Note: the PDK is modified. The flow below ran on IHP SG13G2 with a modified .lib file, in which the cells' delays, pin capacitances and power were randomly rescaled. The results are therefore not those of the original IHP SG13G2. The other PDK files (.lef, .gds, wire RC) are unchanged.

## src/rtl/jam_cost_host_if.sv

```systemverilog
// Host <-> loader/engine signal bundle for jam_cost_host.
// master: loader and engine side; slave: the host itself.
interface jam_cost_host_if;
    localparam int unsigned IDX_W   = 3;
    localparam int unsigned DATA_W  = 7;
    localparam int unsigned MC_W    = 10;
    localparam int unsigned MATCH_W = 4;
    localparam int unsigned CNT_W   = 24;

    logic               load_valid;
    logic [DATA_W-1:0]  load_data;
    logic               load_ready;
    logic               restart;
    logic               jam_rst;
    logic [IDX_W-1:0]   W;
    logic [IDX_W-1:0]   J;
    logic [DATA_W-1:0]  Cost;
    logic               Valid;
    logic [MC_W-1:0]    MinCost;
    logic [MATCH_W-1:0] MatchCount;
    logic               res_valid;
    logic [MC_W-1:0]    res_min_cost;
    logic [MATCH_W-1:0] res_match_count;
    logic [CNT_W-1:0]   res_cycles;
    logic               res_timeout;

    modport master (
        output load_valid, load_data, restart, W, J, Valid, MinCost, MatchCount,
        input  load_ready, jam_rst, Cost, res_valid, res_min_cost,
               res_match_count, res_cycles, res_timeout
    );

    modport slave (
        input  load_valid, load_data, restart, W, J, Valid, MinCost, MatchCount,
        output load_ready, jam_rst, Cost, res_valid, res_min_cost,
               res_match_count, res_cycles, res_timeout
    );
endinterface

```

## src/rtl/jam_cost_host.sv

```systemverilog
// Cost-matrix host for the job-assignment engine: loads 64 costs, serves lookups, captures results.
// Optional RUN watchdog enabled by defining JAM_TIMEOUT_EN.
module jam_cost_host #(
    parameter logic [23:0] TIMEOUT_CYCLES = 24'd2_000_000
) (
    input  logic             CLK,
    input  logic             RST,
    jam_cost_host_if.slave   bus
);
    localparam int unsigned ADDR_W  = 6;
    localparam int unsigned DATA_W  = 7;
    localparam int unsigned MC_W    = 10;
    localparam int unsigned MATCH_W = 4;
    localparam int unsigned CNT_W   = 24;
    localparam int unsigned DEPTH   = 64;
    localparam logic [CNT_W-1:0]  CNT_MAX   = '1;
    localparam logic [ADDR_W-1:0] LAST_ADDR = '1;

    typedef enum logic [1:0] {
        ST_LOAD = 2'd0,
        ST_RUN  = 2'd1,
        ST_DONE = 2'd2
    } state_e;

    logic [DATA_W-1:0]  mem_q [DEPTH];

    state_e             state_q, state_d;
    logic [ADDR_W-1:0]  waddr_q, waddr_d;
    logic [CNT_W-1:0]   cnt_q, cnt_d, cnt_inc;
    logic               jam_rst_q, jam_rst_d;
    logic               load_ready_q, load_ready_d;
    logic [DATA_W-1:0]  cost_q, cost_d;
    logic               res_valid_q, res_valid_d;
    logic [MC_W-1:0]    res_min_cost_q, res_min_cost_d;
    logic [MATCH_W-1:0] res_match_count_q, res_match_count_d;
    logic [CNT_W-1:0]   res_cycles_q, res_cycles_d;
    logic               res_timeout_q, res_timeout_d;
    logic               load_acc;
    logic               timeout_hit;

    assign load_acc = (state_q == ST_LOAD) && bus.load_valid;
    assign cnt_inc  = (cnt_q == CNT_MAX) ? cnt_q : cnt_q + CNT_W'(1);

`ifdef JAM_TIMEOUT_EN
    // cnt_inc is the RUN-cycle count including the current cycle
    assign timeout_hit = (cnt_inc >= TIMEOUT_CYCLES);
`else
    logic timeout_unused;
    assign timeout_unused = ^TIMEOUT_CYCLES;
    assign timeout_hit    = 1'b0;
`endif

    // Next-state, counters and result capture
    always_comb begin
        state_d           = state_q;
        waddr_d           = waddr_q;
        cnt_d             = cnt_q;
        res_min_cost_d    = res_min_cost_q;
        res_match_count_d = res_match_count_q;
        res_cycles_d      = res_cycles_q;
        res_timeout_d     = res_timeout_q;

        case (state_q)
            ST_LOAD: begin
                cnt_d = '0;
                if (load_acc) begin
                    waddr_d = waddr_q + ADDR_W'(1);
                    if (waddr_q == LAST_ADDR) begin
                        state_d = ST_RUN;
                    end
                end
            end
            ST_RUN: begin
                cnt_d = cnt_inc;
                if (bus.Valid) begin
                    state_d           = ST_DONE;
                    res_min_cost_d    = bus.MinCost;
                    res_match_count_d = bus.MatchCount;
                    res_cycles_d      = cnt_inc;
                    res_timeout_d     = 1'b0;
                end else if (timeout_hit) begin
                    state_d           = ST_DONE;
                    res_min_cost_d    = '0;
                    res_match_count_d = '0;
                    res_cycles_d      = TIMEOUT_CYCLES;
                    res_timeout_d     = 1'b1;
                end
            end
            ST_DONE: begin
                if (bus.restart) begin
                    state_d           = ST_LOAD;
                    waddr_d           = '0;
                    res_min_cost_d    = '0;
                    res_match_count_d = '0;
                    res_cycles_d      = '0;
                    res_timeout_d     = 1'b0;
                end
            end
            default: state_d = ST_LOAD;
        endcase

        res_valid_d  = (state_d == ST_DONE);
        jam_rst_d    = (state_d != ST_RUN);
        load_ready_d = (state_d == ST_LOAD);
        cost_d       = mem_q[{bus.W, bus.J}];
    end

    always_ff @(posedge CLK) begin
        if (RST) begin
            state_q           <= ST_LOAD;
            waddr_q           <= '0;
            cnt_q             <= '0;
            jam_rst_q         <= 1'b1;
            load_ready_q      <= 1'b1;
            cost_q            <= '0;
            res_valid_q       <= 1'b0;
            res_min_cost_q    <= '0;
            res_match_count_q <= '0;
            res_cycles_q      <= '0;
            res_timeout_q     <= 1'b0;
        end else begin
            state_q           <= state_d;
            waddr_q           <= waddr_d;
            cnt_q             <= cnt_d;
            jam_rst_q         <= jam_rst_d;
            load_ready_q      <= load_ready_d;
            cost_q            <= cost_d;
            res_valid_q       <= res_valid_d;
            res_min_cost_q    <= res_min_cost_d;
            res_match_count_q <= res_match_count_d;
            res_cycles_q      <= res_cycles_d;
            res_timeout_q     <= res_timeout_d;
        end
    end

    // Matrix storage, deliberately without reset
    always_ff @(posedge CLK) begin
        if (load_acc && !RST) begin
            mem_q[waddr_q] <= bus.load_data;
        end
    end

    assign bus.load_ready      = load_ready_q;
    assign bus.jam_rst         = jam_rst_q;
    assign bus.Cost            = cost_q;
    assign bus.res_valid       = res_valid_q;
    assign bus.res_min_cost    = res_min_cost_q;
    assign bus.res_match_count = res_match_count_q;
    assign bus.res_cycles      = res_cycles_q;
    assign bus.res_timeout     = res_timeout_q;

endmodule

```

## src/flat_wrapper.sv

```systemverilog
// flat-port wrapper written by rule: the top's interface ports become plain ports
module jam_cost_host_flat 
#(
    parameter logic [23:0] TIMEOUT_CYCLES = 24'd2_000_000
)
  (CLK, RST, bus_load_valid, bus_load_data, bus_restart, bus_W, bus_J, bus_Valid, bus_MinCost, bus_MatchCount, bus_load_ready, bus_jam_rst, bus_Cost, bus_res_valid, bus_res_min_cost, bus_res_match_count, bus_res_cycles, bus_res_timeout);
  jam_cost_host_if bus_i ();
  input  logic CLK;
  input  logic RST;
  input wire logic [$bits(bus_i.load_valid)-1:0] bus_load_valid;
  input wire logic [$bits(bus_i.load_data)-1:0] bus_load_data;
  input wire logic [$bits(bus_i.restart)-1:0] bus_restart;
  input wire logic [$bits(bus_i.W)-1:0] bus_W;
  input wire logic [$bits(bus_i.J)-1:0] bus_J;
  input wire logic [$bits(bus_i.Valid)-1:0] bus_Valid;
  input wire logic [$bits(bus_i.MinCost)-1:0] bus_MinCost;
  input wire logic [$bits(bus_i.MatchCount)-1:0] bus_MatchCount;
  output wire logic [$bits(bus_i.load_ready)-1:0] bus_load_ready;
  output wire logic [$bits(bus_i.jam_rst)-1:0] bus_jam_rst;
  output wire logic [$bits(bus_i.Cost)-1:0] bus_Cost;
  output wire logic [$bits(bus_i.res_valid)-1:0] bus_res_valid;
  output wire logic [$bits(bus_i.res_min_cost)-1:0] bus_res_min_cost;
  output wire logic [$bits(bus_i.res_match_count)-1:0] bus_res_match_count;
  output wire logic [$bits(bus_i.res_cycles)-1:0] bus_res_cycles;
  output wire logic [$bits(bus_i.res_timeout)-1:0] bus_res_timeout;
  assign bus_i.load_valid = bus_load_valid;
  assign bus_i.load_data = bus_load_data;
  assign bus_i.restart = bus_restart;
  assign bus_i.W = bus_W;
  assign bus_i.J = bus_J;
  assign bus_i.Valid = bus_Valid;
  assign bus_i.MinCost = bus_MinCost;
  assign bus_i.MatchCount = bus_MatchCount;
  assign bus_load_ready = bus_i.load_ready;
  assign bus_jam_rst = bus_i.jam_rst;
  assign bus_Cost = bus_i.Cost;
  assign bus_res_valid = bus_i.res_valid;
  assign bus_res_min_cost = bus_i.res_min_cost;
  assign bus_res_match_count = bus_i.res_match_count;
  assign bus_res_cycles = bus_i.res_cycles;
  assign bus_res_timeout = bus_i.res_timeout;
  jam_cost_host #(.TIMEOUT_CYCLES(TIMEOUT_CYCLES)) u_core (.CLK(CLK), .RST(RST), .bus(bus_i));
endmodule
```

## config.mk

```make
export PLATFORM = ihp-sg13g2
export DESIGN_NAME = jam_cost_host_flat
export DESIGN_NICKNAME = d
export VERILOG_FILES = /design/src/rtl/jam_cost_host_if.sv /design/src/rtl/jam_cost_host.sv /design/src/flat_wrapper.sv
export SDC_FILE = /design/constraint.sdc
export NUM_CORES = 1
export LEC_CHECK = 0
export ABC_AREA = 1
export BUFFER_PORTS_ARGS = -buffer_cell sg13g2_buf_4
export CELL_PAD_IN_SITES_DETAIL_PLACEMENT = 0
export CELL_PAD_IN_SITES_GLOBAL_PLACEMENT = 1
export CORE_ASPECT_RATIO = 1.5
export CORE_UTILIZATION = 49
export CTS_CLUSTER_SIZE = 6
export DETAILED_ROUTE_END_ITERATION = 6
export LIB_FILES = /design/modified/sg13g2_stdcell_typ_1p20V_25C.lib
export PLACE_DENSITY = 0.85
export SYNTH_ARGS = -nofsm -noshare
export SYNTH_HDL_FRONTEND = slang
export SYNTH_SLANG_ARGS = --single-unit
```

## constraint.sdc

```tcl
create_clock -name CLK -period 3.2 [get_ports CLK]
set_clock_uncertainty 0.15 [all_clocks]
set_input_delay 0.64 -clock CLK [delete_from_list [all_inputs] [get_ports CLK]]
set_output_delay 0.64 -clock CLK [all_outputs]
set_load 0.01 [all_outputs]
```

## ihp-sg13g2_excerpts/config.mk

```make
# Excerpt of ihp-sg13g2/config.mk
# The design's config.mk overrides what is set with ?=.
export DONT_USE_CELLS += \
sg13g2_lgcp_1 \
sg13g2_sighold \
sg13g2_slgcp_1 \
sg13g2_dfrbp_2
export IO_PLACER_V ?= Metal2
export IO_PLACER_H ?= Metal3
export MIN_ROUTING_LAYER    ?= Metal2
export MAX_ROUTING_LAYER    ?= Metal5
```

## ihp-sg13g2_excerpts/tech.lef

```lef
# Excerpt of ihp-sg13g2/lef/sg13g2_tech.lef
LAYER Metal1
  TYPE ROUTING ;
  DIRECTION HORIZONTAL ;
  PITCH 0.42 ;
  WIDTH 0.16 ;
END Metal1
LAYER Metal2
  TYPE ROUTING ;
  DIRECTION VERTICAL ;
  PITCH 0.48 ;
  WIDTH 0.20 ;
END Metal2
LAYER Metal3
  TYPE ROUTING ;
  DIRECTION HORIZONTAL ;
  PITCH 0.42 ;
  WIDTH 0.20 ;
END Metal3
LAYER Metal4
  TYPE ROUTING ;
  DIRECTION VERTICAL ;
  PITCH 0.48 ;
  WIDTH 0.20 ;
END Metal4
LAYER Metal5
  TYPE ROUTING ;
  DIRECTION HORIZONTAL ;
  PITCH 0.42 ;
  WIDTH 0.20 ;
END Metal5
# Excerpt of ihp-sg13g2/lef/sg13g2_stdcell.lef
SITE CoreSite
  CLASS CORE ;
  SIZE 0.48 BY 3.78 ;
END CoreSite
```

## ihp-sg13g2_excerpts/setRC.tcl

```tcl
# Excerpt of ihp-sg13g2/setRC.tcl
# kohm/um and pF/um, for estimates until the routed wires are extracted.
set_layer_rc -layer Metal2 -resistance 2.53519E-03 -capacitance 1.69121E-04
set_layer_rc -layer Metal3 -resistance 1.54329E-03 -capacitance 1.82832E-04
set_layer_rc -layer Metal4 -resistance 6.31424E-04 -capacitance 1.66454E-04
set_layer_rc -layer Metal5 -resistance 6.84051E-04 -capacitance 8.57431E-05
set_wire_rc -signal -resistance 2.07259E-03 -capacitance 1.73072E-04
set_wire_rc -clock -resistance 2.48603E-03 -capacitance 1.44812E-04
```

## ihp-sg13g2_excerpts/modified/cells.lib

```liberty
/* modified .lib: these are not the original PDK's values */
/* An excerpt, not the whole library; the values are the modified ones that the flow read. It holds,
   for a selection of cell families, the type with the most instances after synthesis of the first
   run. It also covers part of the worst setup path after synthesis of the first run. Some of that
   path's arcs have their delay table, with only the index points near the path's slews and loads.
   Where several tables fit an arc's edges, the slowest sets its delay; tables that set no delay on
   this path are left out. The other tables are samples, cut to their first index points. Other
   cells, attributes and tables are omitted. */
/* /design/modified/sg13g2_stdcell_typ_1p20V_25C.lib (modified) */
library (sg13g2_stdcell_typ_1p20V_25C) {
  delay_model : table_lookup;
  capacitive_load_unit (1,pf);
  leakage_power_unit : "1pW";
  time_unit : "1ns";
  voltage_unit : "1V";
  nom_voltage : 1.2;
  power_lut_template (POWER_7x7ds1) {
    variable_1 : input_transition_time;
    variable_2 : total_output_net_capacitance;
  }
  lu_table_template (TIMING_DELAY_7x7ds1) {
    variable_1 : input_net_transition;
    variable_2 : total_output_net_capacitance;
  }
  power_lut_template (passive_POWER_7x1ds1) {
    variable_1 : input_transition_time;
  }
  cell (sg13g2_a21oi_1) {
    area : 9.072;
    cell_leakage_power : 77.8444;
    pin (Y) {
      direction : "output";
      function : "!((A1*A2)+B1)";
      max_capacitance : 0.3;
      internal_power () {
        related_pin : "B1";
        rise_power (POWER_7x7ds1) {
          index_1 ("0.0186, 0.0966, 0.174");
          index_2 ("0.001, 0.0234, 0.039");
          values ( \
            "0.00240321, 0.0028827, 0.00283847", \
            "0.00233951, 0.00261601, 0.00266748", \
            "0.00250454, 0.00253398, 0.00259774" \
          );
        }
      }
    }
    pin (A1) {
      direction : "input";
      capacitance : 0.00331531;
      rise_capacitance : 0.00328451;
      fall_capacitance : 0.00334611;
    }
    pin (A2) {
      direction : "input";
      capacitance : 0.00335444;
      rise_capacitance : 0.0034054;
      fall_capacitance : 0.00330348;
    }
    pin (B1) {
      direction : "input";
      capacitance : 0.00316612;
      rise_capacitance : 0.00324368;
      fall_capacitance : 0.00308857;
    }
  }
  cell (sg13g2_a221oi_1) {
    area : 14.5152;
    pin (Y) {
      direction : "output";
      function : "!((A1*A2)+(B1*B2)+C1)";
      max_capacitance : 0.3;
      timing () {
        related_pin : "A2";
        timing_sense : negative_unate;
        timing_type : combinational;
        when : "(A1 * B1 * !B2 * !C1)";
        cell_rise (TIMING_DELAY_7x7ds1) {
          index_1 ("0.0966, 0.174, 0.3294");
          index_2 ("0.001, 0.0234, 0.039");
          values ( \
            "0.263532, 0.619151, 0.862415", \
            "0.299926, 0.660603, 0.904254", \
            "0.354402, 0.735504, 0.982008" \
          );
        }
      }
    }
    pin (A1) {
      direction : "input";
      capacitance : 0.00326321;
      rise_capacitance : 0.00323537;
      fall_capacitance : 0.00329104;
    }
    pin (A2) {
      direction : "input";
      capacitance : 0.00330272;
      rise_capacitance : 0.00335584;
      fall_capacitance : 0.00324961;
    }
    pin (B1) {
      direction : "input";
      capacitance : 0.00321698;
      rise_capacitance : 0.00320783;
      fall_capacitance : 0.00322614;
    }
    pin (B2) {
      direction : "input";
      capacitance : 0.00332265;
      rise_capacitance : 0.00339378;
      fall_capacitance : 0.00325153;
    }
    pin (C1) {
      direction : "input";
      capacitance : 0.00314149;
      rise_capacitance : 0.00322671;
      fall_capacitance : 0.00305627;
    }
  }
  cell (sg13g2_and3_1) {
    area : 12.7008;
    cell_leakage_power : 74.7976;
    pin (X) {
      direction : "output";
      function : "(A*B*C)";
      max_capacitance : 0.3;
      timing () {
        related_pin : "A";
        timing_sense : positive_unate;
        timing_type : combinational;
        cell_rise (TIMING_DELAY_7x7ds1) {
          index_1 ("0.0186, 0.0966");
          index_2 ("0.001, 0.0234, 0.039");
          values ( \
            "0.0979914, 0.180404, 0.228323", \
            "0.132653, 0.215622, 0.263855" \
          );
        }
      }
    }
    pin (A) {
      direction : "input";
      capacitance : 0.00289072;
      rise_capacitance : 0.0028826;
      fall_capacitance : 0.00289883;
    }
    pin (B) {
      direction : "input";
      capacitance : 0.00286643;
      rise_capacitance : 0.00291444;
      fall_capacitance : 0.00281841;
    }
    pin (C) {
      direction : "input";
      capacitance : 0.00287563;
      rise_capacitance : 0.00293734;
      fall_capacitance : 0.00281392;
    }
  }
  cell (sg13g2_buf_1) {
    area : 7.2576;
    cell_leakage_power : 86.0473;
    pin (X) {
      direction : "output";
      function : "A";
      max_capacitance : 0.3;
      timing () {
        related_pin : "A";
        timing_sense : positive_unate;
        timing_type : combinational;
        cell_rise (TIMING_DELAY_7x7ds1) {
          index_1 ("0.0186, 0.0966, 0.174, 0.3294");
          index_2 ("0.001, 0.0234, 0.039");
          values ( \
            "0.0919467, 0.213333, 0.293948", \
            "0.153502, 0.276072, 0.356819", \
            "0.192008, 0.315941, 0.396535", \
            "0.24588, 0.375002, 0.455444" \
          );
        }
      }
    }
    pin (A) {
      direction : "input";
      capacitance : 0.00212759;
      rise_capacitance : 0.00215517;
      fall_capacitance : 0.00210001;
    }
  }
  cell (sg13g2_dfrbpq_1) {
    area : 48.9888;
    cell_leakage_power : 290.994;
    pin (Q) {
      direction : "output";
      function : "IQ";
      max_capacitance : 0.3;
      timing () {
        related_pin : "CLK";
        timing_sense : non_unate;
        timing_type : rising_edge;
        cell_rise (TIMING_DELAY_7x7ds1) {
          index_1 ("0.0186, 0.0966, 0.174");
          index_2 ("0.001, 0.0234, 0.039");
          values ( \
            "0.187574, 0.265867, 0.317846", \
            "0.23266, 0.311642, 0.363761", \
            "0.263462, 0.3423, 0.394405" \
          );
        }
      }
    }
    pin (CLK) {
      direction : "input";
      capacitance : 0.00279738;
      rise_capacitance : 0.00299904;
      fall_capacitance : 0.0025621;
      internal_power () {
        rise_power (passive_POWER_7x1ds1) {
          index_1 ("0.0186, 0.0966, 0.174");
          values ( \
            "0.0131457, 0.012686, 0.0127174" \
          );
        }
      }
    }
    pin (D) {
      direction : "input";
      capacitance : 0.00143382;
      rise_capacitance : 0.00142363;
      fall_capacitance : 0.00144402;
    }
    pin (RESET_B) {
      direction : "input";
      capacitance : 0.00513753;
      rise_capacitance : 0.00514756;
      fall_capacitance : 0.00512916;
    }
    ff (IQ,IQN) {
      clear : "RESET_B'";
      clocked_on : "CLK";
      next_state : "D";
    }
  }
  cell (sg13g2_inv_1) {
    area : 5.4432;
    cell_leakage_power : 40.322;
    pin (Y) {
      direction : "output";
      function : "!(A)";
      max_capacitance : 0.3;
      timing () {
        related_pin : "A";
        timing_sense : negative_unate;
        timing_type : combinational;
        cell_rise (TIMING_DELAY_7x7ds1) {
          index_1 ("0.0966, 0.174");
          index_2 ("0.001, 0.0234");
          values ( \
            "0.0481984, 0.154129", \
            "0.0598458, 0.194846" \
          );
        }
      }
    }
    pin (A) {
      direction : "input";
      capacitance : 0.00278143;
      rise_capacitance : 0.00283162;
      fall_capacitance : 0.00273124;
    }
  }
  cell (sg13g2_mux2_1) {
    area : 18.144;
    cell_leakage_power : 155.194;
    pin (X) {
      direction : "output";
      function : "(!S*A0)+(S*A1)";
      max_capacitance : 0.3;
      timing () {
        related_pin : "A0";
        timing_sense : positive_unate;
        timing_type : combinational;
        cell_rise (TIMING_DELAY_7x7ds1) {
          index_1 ("0.0186, 0.0966");
          index_2 ("0.001, 0.0234");
          values ( \
            "0.1112, 0.2106", \
            "0.161187, 0.261055" \
          );
        }
      }
    }
    pin (A0) {
      direction : "input";
      capacitance : 0.00275274;
      rise_capacitance : 0.00279478;
      fall_capacitance : 0.0027107;
    }
    pin (A1) {
      direction : "input";
      capacitance : 0.00285576;
      rise_capacitance : 0.00289763;
      fall_capacitance : 0.0028139;
    }
    pin (S) {
      direction : "input";
      capacitance : 0.00499981;
      rise_capacitance : 0.00504562;
      fall_capacitance : 0.00495399;
    }
  }
  cell (sg13g2_nand2_1) {
    area : 7.2576;
    cell_leakage_power : 44.6851;
    pin (Y) {
      direction : "output";
      function : "!(A*B)";
      max_capacitance : 0.3;
      timing () {
        related_pin : "A";
        timing_sense : negative_unate;
        timing_type : combinational;
        cell_fall (TIMING_DELAY_7x7ds1) {
          index_1 ("0.174, 0.3294, 0.6408");
          index_2 ("0.001, 0.0234, 0.039");
          values ( \
            "0.117075, 0.358132, 0.480938", \
            "0.148335, 0.457736, 0.601804", \
            "0.192664, 0.604711, 0.788531" \
          );
        }
      }
    }
    pin (A) {
      direction : "input";
      capacitance : 0.00305909;
      rise_capacitance : 0.0031033;
      fall_capacitance : 0.00301487;
    }
    pin (B) {
      direction : "input";
      capacitance : 0.00315681;
      rise_capacitance : 0.00328179;
      fall_capacitance : 0.00303181;
    }
  }
  cell (sg13g2_nor2_1) {
    area : 7.2576;
    cell_leakage_power : 62.1926;
    pin (Y) {
      direction : "output";
      function : "!(A+B)";
      max_capacitance : 0.3;
      internal_power () {
        related_pin : "B";
        rise_power (POWER_7x7ds1) {
          index_1 ("0.0186, 0.0966, 0.174");
          index_2 ("0.001, 0.0234");
          values ( \
            "0.0023832, 0.00282896", \
            "0.0022942, 0.00255872", \
            "0.00245861, 0.00253512" \
          );
        }
      }
    }
    pin (A) {
      direction : "input";
      capacitance : 0.0026758;
      rise_capacitance : 0.00265072;
      fall_capacitance : 0.00270088;
    }
    pin (B) {
      direction : "input";
      capacitance : 0.00256877;
      rise_capacitance : 0.00263364;
      fall_capacitance : 0.0025039;
    }
  }
  cell (sg13g2_nor3_1) {
    area : 9.072;
    pin (Y) {
      direction : "output";
      function : "!(A+B+C)";
      max_capacitance : 0.3;
      timing () {
        related_pin : "B";
        timing_sense : negative_unate;
        timing_type : combinational;
        cell_fall (TIMING_DELAY_7x7ds1) {
          index_1 ("0.174, 0.3294");
          index_2 ("0.001, 0.0234");
          values ( \
            "0.0749553, 0.16664", \
            "0.0970986, 0.222452" \
          );
        }
      }
    }
    pin (A) {
      direction : "input";
      capacitance : 0.00264966;
      rise_capacitance : 0.00261371;
      fall_capacitance : 0.0026856;
    }
    pin (B) {
      direction : "input";
      capacitance : 0.00265959;
      rise_capacitance : 0.00265113;
      fall_capacitance : 0.00266805;
    }
    pin (C) {
      direction : "input";
      capacitance : 0.00255091;
      rise_capacitance : 0.00261904;
      fall_capacitance : 0.00248278;
    }
  }
  cell (sg13g2_o21ai_1) {
    area : 9.072;
    cell_leakage_power : 83.5824;
    pin (Y) {
      direction : "output";
      function : "!((A1+A2)*B1)";
      max_capacitance : 0.3;
      timing () {
        related_pin : "A1";
        timing_sense : negative_unate;
        timing_type : combinational;
        cell_rise (TIMING_DELAY_7x7ds1) {
          index_1 ("0.0186, 0.0966, 0.174");
          index_2 ("0.001, 0.0234, 0.039");
          values ( \
            "0.0775361, 0.259407, 0.383941", \
            "0.110604, 0.296997, 0.42186", \
            "0.132105, 0.329167, 0.454487" \
          );
        }
      }
    }
    pin (A1) {
      direction : "input";
      capacitance : 0.00296696;
      rise_capacitance : 0.00304848;
      fall_capacitance : 0.00288545;
    }
    pin (A2) {
      direction : "input";
      capacitance : 0.00293973;
      rise_capacitance : 0.00310424;
      fall_capacitance : 0.00277522;
    }
    pin (B1) {
      direction : "input";
      capacitance : 0.00282447;
      rise_capacitance : 0.00290367;
      fall_capacitance : 0.00274528;
    }
  }
  cell (sg13g2_tiehi) {
    area : 7.2576;
    cell_leakage_power : 41.2269;
    pin (L_HI) {
      direction : "output";
      function : "1";
    }
  }
  cell (sg13g2_xnor2_1) {
    area : 14.5152;
    cell_leakage_power : 153.866;
    pin (Y) {
      direction : "output";
      function : "!(A^B)";
      max_capacitance : 0.3;
      timing () {
        related_pin : "A";
        timing_sense : non_unate;
        timing_type : combinational;
        cell_rise (TIMING_DELAY_7x7ds1) {
          index_1 ("0.0186, 0.0966, 0.174");
          index_2 ("0.001, 0.0234");
          values ( \
            "0.0951932, 0.326226", \
            "0.143391, 0.38252", \
            "0.173333, 0.431142" \
          );
        }
      }
    }
    pin (A) {
      direction : "input";
      capacitance : 0.00505961;
      rise_capacitance : 0.00508948;
      fall_capacitance : 0.00502974;
    }
    pin (B) {
      direction : "input";
      capacitance : 0.00457948;
      rise_capacitance : 0.00459865;
      fall_capacitance : 0.00456031;
    }
  }
}
```

Results with the modified .lib:
### Cells and area after synthesis of the first run, for the excerpt's cell types

Instances and area
* nor2_1: count 1060, area of all instances 7693.1 sq um
* dfrbpq_1: count 527, area of all instances 25817.1 sq um
* a21oi_1: count 517, area of all instances 4690.2 sq um
* nor3_1: count 398, area of all instances 3610.7 sq um
* buf_1: count 217, area of all instances 1574.9 sq um
* inv_1: count 109, area of all instances 593.3 sq um
* nand2_1: count 10, area of all instances 72.6 sq um
* a221oi_1: count 4, area of all instances 58.1 sq um
* xnor2_1: count 2, area of all instances 29.0 sq um
* and3_1: count 2, area of all instances 25.4 sq um
* mux2_1: count 1, area of all instances 18.1 sq um
* o21ai_1: count 1, area of all instances 9.1 sq um
* tiehi: count 1, area of all instances 7.3 sq um
* types not in the excerpt (15): count 305, area of all instances 3096.6 sq um
* total: count 3154, area of all instances 47295.4 sq um

### Cell delays on the worst setup path before layout of the first run

OpenSTA, ideal clock, no wires.

* kind: input to register
* input arrival: 0.6400 ns

Arcs
* buf_1: timing arc A to X, edges rise to rise, input transition 0.0000 ns, load 0.0101 pF, arc delay 0.1266 ns, output arrival 0.7666 ns
* buf_2: timing arc A to X, edges rise to rise, input transition 0.0934 ns, load 0.0231 pF, arc delay 0.2337 ns, output arrival 1.0003 ns
* buf_1: timing arc A to X, edges rise to rise, input transition 0.1110 ns, load 0.0295 pF, arc delay 0.3150 ns, output arrival 1.3153 ns
* nand2_1: timing arc A to Y, edges rise to fall, input transition 0.2380 ns, load 0.0032 pF, arc delay 0.1570 ns, output arrival 1.4723 ns
* a221oi_1: timing arc A2 to Y, edges fall to rise, input transition 0.1194 ns, load 0.0026 pF, arc delay 0.3006 ns, output arrival 1.7729 ns
* nor3_1: timing arc B to Y, edges rise to fall, input transition 0.1890 ns, load 0.0025 pF, arc delay 0.0834 ns, output arrival 1.8563 ns
* nor3_1: timing arc C to Y, edges fall to rise, input transition 0.0542 ns, load 0.0032 pF, arc delay 0.0910 ns, output arrival 1.9473 ns
* a21oi_1: timing arc B1 to Y, edges rise to fall, input transition 0.0898 ns, load 0.0027 pF, arc delay 0.0848 ns, output arrival 2.0321 ns
* inv_1: timing arc A to Y, edges fall to rise, input transition 0.0994 ns, load 0.0033 pF, arc delay 0.0595 ns, output arrival 2.0916 ns
* a21oi_1: timing arc A1 to Y, edges rise to fall, input transition 0.0461 ns, load 0.0025 pF, arc delay 0.0999 ns, output arrival 2.1914 ns
* nor2_1: timing arc B to Y, edges fall to rise, input transition 0.1059 ns, load 0.0014 pF, arc delay 0.0657 ns, output arrival 2.2572 ns

* arrival time: 2.2572 ns
* data required time: 2.8989 ns
* path slack: 0.6417 ns

Results with the modified .lib:
==> results of run 1 <==
-- flip-flops by register name, indices dropped and copies added, names as in the netlist --
signal,count
u_core.mem_q,448
u_core.bus.res_cycles,24
u_core.cnt_q,24
u_core.bus.res_min_cost,10
u_core.bus.Cost,7
u_core.waddr_q,6
u_core.bus.res_match_count,4
u_core.state_q,2
u_core.bus.jam_rst,1
u_core.bus.load_ready,1
-- worst max-delay path, cell delays in order --
cell and delay (ps):
buf_4 190, inv_1 190, buf_8 280, buf_8 200
buf_1 360, buf_1 420, nor2_1 90, nor3_1 100
nor3_1 70, nor3_1 200, nor3_1 80, nor3_1 270
nor2_1 90, nor2_1 70
-- timing repair --
| item | 4_1_cts | 5_1_grt |
|---|---|---|
| endpoints found under the hold margin | 1 | 0 |
| resized for setup | 0 | 0 |
| endpoints found under the setup margin | 0 | 1 |
| hold buffers | 1 | 0 |
| setup buffers | 0 | 3 |
-- worst paths after layout --
path / cells past startpoint / end / slack [ps] / from
worst max-delay path: 14 / u_core.bus.Cost[4]$_SDFF_PP0_ / 300 / bus_J[2]
worst min-delay path: 3 / u_core.bus.res_match_count[1]$_SDFFE_PP0P_ / 140 / bus_MatchCount[1]
worst max register to register: 19 / u_core.bus.res_cycles[2]$_SDFFE_PP0P_ / 300 / u_core.cnt_q[1]$_SDFFE_PP0P_
worst min register to register: 2 / u_core.mem_q[16][5]$_DFFE_PP_ / 240 / u_core.mem_q[16][5]$_DFFE_PP_
-- cell type report --
class / count / area share (%)
Tie cell: 528 / 6.50
Clock inverter: 1 / 0.00923
Sequential cell: 527 / 43.8
Timing Repair Buffer: 505 / 8.77
Inverter: 116 / 1.12
Clock buffer: 113 / 8.69
Multi-Input combinational cell: 2201 / 31.1
-- metal layers --
layer,vias up,part of all wire [%]
Metal4,12,5.7
Metal2,10869,55
Metal1,11825,-
Metal3,766,39
Metal5,-,0.11
-- metrics by stage --
stage / cells / utilization [%] / power (W)
4_1_cts: 3988 / 61.6 / 0.0203
3_5_place_dp: 3873 / 56.3 / 0.0124
6_report: 3991 / 61.7 / 0.0203
5_1_grt: 3991 / 61.7 / 0.0207
3_3_place_gp: 3872 / 56.3 / 0.0124
2_1_floorplan: 3680 / - / 0.0120
-- cell families (layout without fill, tap and decap cells) --
family                 Yosys count  after routing
AO/OA/AOI/OAI                  538            538
XOR/XNOR                         3              3
buffers and inverters          424            735
flip-flops                     527            527
multiplexers                     1              1
other                            2            528
AND/OR/NAND/NOR               1659           1659
-- power groups by stage --
stage | Combinational, W | Sequential [W] | Clock, W
finish | 0.00104 | 0.0112 | 0.00803
global route | 0.00117 | 0.0113 | 0.00830
CTS | 0.00103 | 0.0112 | 0.00806
detailed placement | 0.00102 | 0.0114 | 0
global placement | 0.000994 | 0.0114 | 0
floorplan | 0.000643 | 0.0113 | 0
-- cells in the mapped netlist, types with 4 or more instances --
master / number / area share, %
nor2_1: 1060 / 16
dfrbpq_1: 527 / 55
a21oi_1: 517 / 9.9
nor3_1: 398 / 7.6
buf_1: 217 / 3.3
inv_1: 109 / 1.3
nor2_2: 95 / 2.2
buf_2: 85 / 1.6
nor2b_1: 81 / 1.6
a22oi_1: 16 / 0.37
nand2_1: 10 / 0.15
nor4_1: 5 / 0.12
a221oi_1: 4 / 0.12
buf_4: 4 / 0.12
inv_4: 4 / 0.092
nor4_2: 4 / 0.18
==> metrics.md, run 1 <==
| Metric | Value |
|---|---|
| Setup Viol. Count Final | `0` |
| Status | `finished, violations left` |
| Via count | `23.5k` |
| Maximum resistive drop on vdd | `0.00493 V` |
| Clock share of power | `39.5%` |
| Synth warn | `1` |
| Final slew viol count | `0` |
| Routed wl Metal3 | `40700 µm` |
| Worst setup margin | `300 ps` |
| Complex-gate fraction of the synthesized area | `10.4%` |
| Ant. Diodes | `0` |
| Commonest non-fill, non-tap cell in the layout | `nor2_1` |
| CP Capture Type | `register` |
| Chip height | `416 µm` |
| Global route total overflow | `0` |
| XOR/XNOR Fraction of Synth Area | `0.0921%` |
| Metal3 Usage GRT | `15.7%` |
| DR DRC count | `0` |
| Vias in the first global route | `23.0k` |
| Post-synthesis sequential area ratio | `54.6%` |
| CTS H-tree depth | `4` |
| Share of total power in sequential cells | `55.3%` |
| Pwr per Cell Area | `344 nW/µm²` |
| Final net count | `4016` |
| Routed Antenna Nets | `0` |
| Combinational Power Share | `5.1%` |
| Layout cell share with drive strength beyond 1 | `10.1%` |
| First-pass GRT wire length | `160000 µm` |
| GR peak layer | `Metal2` |
| Startpoint Class | `primary input` |
| TAP cells | `0` |
| Bufs on Longest Clock Path | `3` |
| Die ar. | `120000 µm²` |
| Final min period | `2900 ps` |
| Commonest non-fill, non-tap cells in the layout | `nor2_1, dfrbpq_1, tiehi` |
| #FFs+latches synth | `527` |
| Setup TNS | `0 ps` |
| TritonCTS Buffers | `105` |
| DR WL Metal4 | `6010 µm` |
| Largest net degree at the start of global routing | `17` |
| Initial antenna violation count | `0` |
| Final Hold Violating Endpoints | `0` |
| Max_cap viols | `0` |
| Fmax | `345 MHz` |
| Detailed-router iteration count before antenna repair | `5` |
| Slew @ Worst Pin | `649 ps` |
| Crit path arrival time | `3260 ps` |
| Post-Place Setup Slack | `-474 ps` |
| Switch share | `14.5%` |
| Die width | `289 µm` |
| Total Wirelength | `105000 µm` |
| Clock-pin slew on the worst setup and hold paths | `50 ps` |
| Ys flop type | `dfrbpq_1` |
| I/O Buffers | `79` |
| Leakage power | `1860 nW` |
| Worst EP required | `3560 ps` |
| Mux contribution to synthesized area | `0.0384%` |
| Slew HR | `74.1%` |
| Gpl congestion | `0.500` |
| Simple-Gate Fraction of Synth Area | `28.3%` |
| Core area | `95600 µm²` |
| Vias per inst | `5.88` |
| CTS tree | `built` |
| Clock latency on the worst-skew pair | `680 ps` |
| Yosys cell types | `28` |
| Combinational family with the most area after synthesis | `simple AND/OR/NAND/NOR gates` |
| Avg Synthesized Cell Area | `15.0 µm²` |
| Area of the multi-input gates | `18400 µm²` |
| FILL cells | `5008` |
| RSZ-0062 raised after global routing | `false` |
| GR Layer Usage Metal4 | `0.530%` |
| Wire length on Metal2 | `58200 µm` |
| # IOs | `81` |
| Failing checks | `fanout limit` |
| Final hold slack | `139 ps` |
| Hold crit path type | `in2reg` |
| Initial drt markers | `1341` |
| Syn-to-layout area delta | `24.7%` |
| P_int | `0.0174 W` |
| # rows | `100` |
| FF/Latch Area | `25800 µm²` |
| Grt Metal2 use | `30.9%` |
| Max Fanout on Critical Path | `8` |
| Final period utilization | `90.6%` |
| DR WL/cell | `26.3 µm` |
| Dpl hpwl | `80700 µm` |
| Pins over their fanout limit | `1` |
| WS Path Type | `in2reg` |
| CTS sink cnt | `527` |
| Initial Util | `49.5%` |
| Root buf cell | `buf_16` |
| P_sw | `0.00295 W` |
| Cell Area, Synth | `47300 µm²` |
| Tot GR Track Use | `11.3%` |
| Post-Syn Instances | `3154` |
| Post-DP Area | `53800 µm²` |
| Design Area, Final | `59000 µm²` |
Note: power is estimated with default switching activity, not from simulation.
==> run 2, diff against run 1 <==
- BUFFER_PORTS_ARGS: -buffer_cell sg13g2_buf_4 -> not set
- CORE_UTILIZATION: 49 -> 50
- DONT_BUFFER_PORTS: not set -> 1
- GPL_ROUTABILITY_DRIVEN: not set -> 0
Results with the modified .lib:
==> run 2 against run 1 <==
Net effect: the flow finishes with violations (hold timing, fanout limit); largest power group unchanged; worst setup slack got worse by 22 ps; clock-buffer cell count unchanged; via count shrank 2.4%; sequential power about the same; wire length fell by 1.6%; critical path depth increased by 5; critical endpoint is now u_core.bus.res_cycles[0]$_SDFFE_PP0P_; cell count decreased by 4.3%; combinational power shrank 13%; clock power about the same.
==> metrics.md, run 2 (synthesis results as in run 1) <==
| Metric | Value |
|---|---|
| Layout cell share with drive strength beyond 1 | `8.41%` |
| Bufs on Longest Clock Path | `3` |
| P_sw | `0.00286 W` |
| Switch share | `14.2%` |
| Clock share of power | `39.8%` |
| # rows | `99` |
| Die ar. | `118000 µm²` |
| Vias in the first global route | `21.9k` |
| I/O Buffers | `0` |
| Final min period | `2920 ps` |
| Routed Antenna Nets | `0` |
| Detailed-router iteration count before antenna repair | `5` |
| Total Wirelength | `103000 µm` |
| Leakage power | `1840 nW` |
| Max Fanout on Critical Path | `8` |
| Vias per inst | `6.00` |
| Tot GR Track Use | `11.3%` |
| Fmax | `342 MHz` |
| Hold crit path type | `in2reg` |
| # IOs | `81` |
| Commonest non-fill, non-tap cells in the layout | `nor2_1, dfrbpq_1, tiehi` |
| TAP cells | `0` |
| Via count | `22.9k` |
| Chip height | `412 µm` |
| Largest net degree at the start of global routing | `229` |
| Pwr per Cell Area | `352 nW/µm²` |
| Final hold slack | `-11.2 ps` |
| CTS tree | `built` |
| RSZ-0062 raised after global routing | `false` |
| Max_cap viols | `0` |
| Pins over their fanout limit | `2` |
| Initial Util | `50.4%` |
| Clock-pin slew on the worst setup and hold paths | `40 ps` |
| Final period utilization | `91.3%` |
| Status | `finished, violations left` |
| Combinational Power Share | `4.5%` |
| Worst setup margin | `277 ps` |
| Startpoint Class | `register` |
| Commonest non-fill, non-tap cell in the layout | `nor2_1` |
| DR DRC count | `0` |
| Clock latency on the worst-skew pair | `680 ps` |
| Share of total power in sequential cells | `55.7%` |
| CTS sink cnt | `527` |
| Slew HR | `76.6%` |
| P_int | `0.0173 W` |
| Post-Place Setup Slack | `-370 ps` |
| Initial drt markers | `1594` |
| Root buf cell | `buf_16` |
| Number of flip-flops in the largest register | `448` |
| Final slew viol count | `0` |
| First-pass GRT wire length | `157000 µm` |
| Global route total overflow | `0` |
| Die width | `286 µm` |
| DR WL/cell | `27.0 µm` |
| Final net count | `3844` |
| Initial antenna violation count | `0` |
| R2r setup slk | `280 ps` |
| Core area | `93800 µm²` |
| TritonCTS Buffers | `105` |
| Ant. Diodes | `0` |
| Failing checks | `hold timing, fanout limit` |
| Power consumption | `0.0202 W` |
| CTS H-tree depth | `4` |
| Syn-to-layout area delta | `21.2%` |
| Biggest register | `u_core.mem_q` |
| WS Path Type | `reg2reg` |
| Setup Viol. Count Final | `0` |
| Slew @ Worst Pin | `587 ps` |
| Maximum resistive drop on vdd | `0.0133 V` |
| Worst EP required | `3580 ps` |
| CP Capture Type | `register` |
| Final Hold Violating Endpoints | `1` |
| Crit path arrival time | `3300 ps` |
| Dpl hpwl | `73800 µm` |
run 2: cell count changes in the layout (fill, tap and decap cells not counted), sizes merged:
cell         change
buf            -194
dlygate4sd3     +22
run 2: metrics by stage:
stage	instance area [µm²]	setup TNS, ps	utilization [%]	hold slack, ps	cells
after floorplan	51100	0	-	198	3680
after detailed placement	51700	-1670	55.2	221	3680
final	57300	0	61.1	-11.2	3819
after CTS	57100	0	60.9	-165	3807
after global placement	51700	-212	55.2	217	3680
after global routing	57300	0	61.1	4.59	3819
run 2: final timing paths:
check,depth (start not counted),endpoint,start
worst max-delay path,19,u_core.bus.res_cycles[0]$_SDFFE_PP0P_,u_core.cnt_q[0]$_SDFFE_PP0P_
worst min-delay path,2,u_core.bus.Cost[6]$_SDFF_PP0_,bus_W[0]
worst min register to register,2,u_core.mem_q[10][2]$_DFFE_PP_,u_core.mem_q[10][2]$_DFFE_PP_
worst max register to register,19,u_core.bus.res_cycles[0]$_SDFFE_PP0P_,u_core.cnt_q[0]$_SDFFE_PP0P_
run 2: what timing repair did:
item	in CTS	in global routing
hold buffers	13	11
gates resized for setup	0	3
setup endpoints to repair	0	6
endpoints found under the hold margin	76	62
setup buffers	0	1
run 2: per-layer routing:
metal	global-route usage, %	vias to the layer above	wire length (µm)
Metal5	0	-	67
Metal4	0.582	10	5930
Metal3	15.9	798	40500
Metal2	30.1	10643	56800
Metal1	-	11460	-
run 2: cell type report:
| cell class | instances | area (µm²) |
|---|---|---|
| fillers | 4907 | 36500 |
| flip-flops and latches | 527 | 25800 |
| multi-input cells | 2201 | 18400 |
| clock buffers | 113 | 5130 |
| tie cells | 528 | 3830 |
| repair buffers | 333 | 3510 |
| inverters | 116 | 660 |
| clock inverters | 1 | 5.44 |
run 2: critical path, stage by stage, from the launching register on:
cell and delay (ps):
dfrbpq_1 250, nand2_2 180, nor4_2 200, inv_4 60, nor4_2 210, inv_4 70, nor4_2 160, inv_2 80
nor4_2 170, inv_2 80, nor2_2 90, inv_4 40, nor2_2 90, inv_4 50, nor3_2 290, buf_8 340
nor2_2 70, nor2_2 60, nor2_1 60, nor2_2 60
run 2: power by group through the flow:
| stage | Combinational, W | Sequential [W] | Clock, W |
|---|---|---|---|
| floorplan | 0.000643 | 0.0113 | 0 |
| global placement | 0.000838 | 0.0114 | 0 |
| detailed placement | 0.000862 | 0.0114 | 0 |
| CTS | 0.000872 | 0.0112 | 0.00804 |
| global route | 0.00103 | 0.0113 | 0.00832 |
| finish | 0.000909 | 0.0112 | 0.00802 |
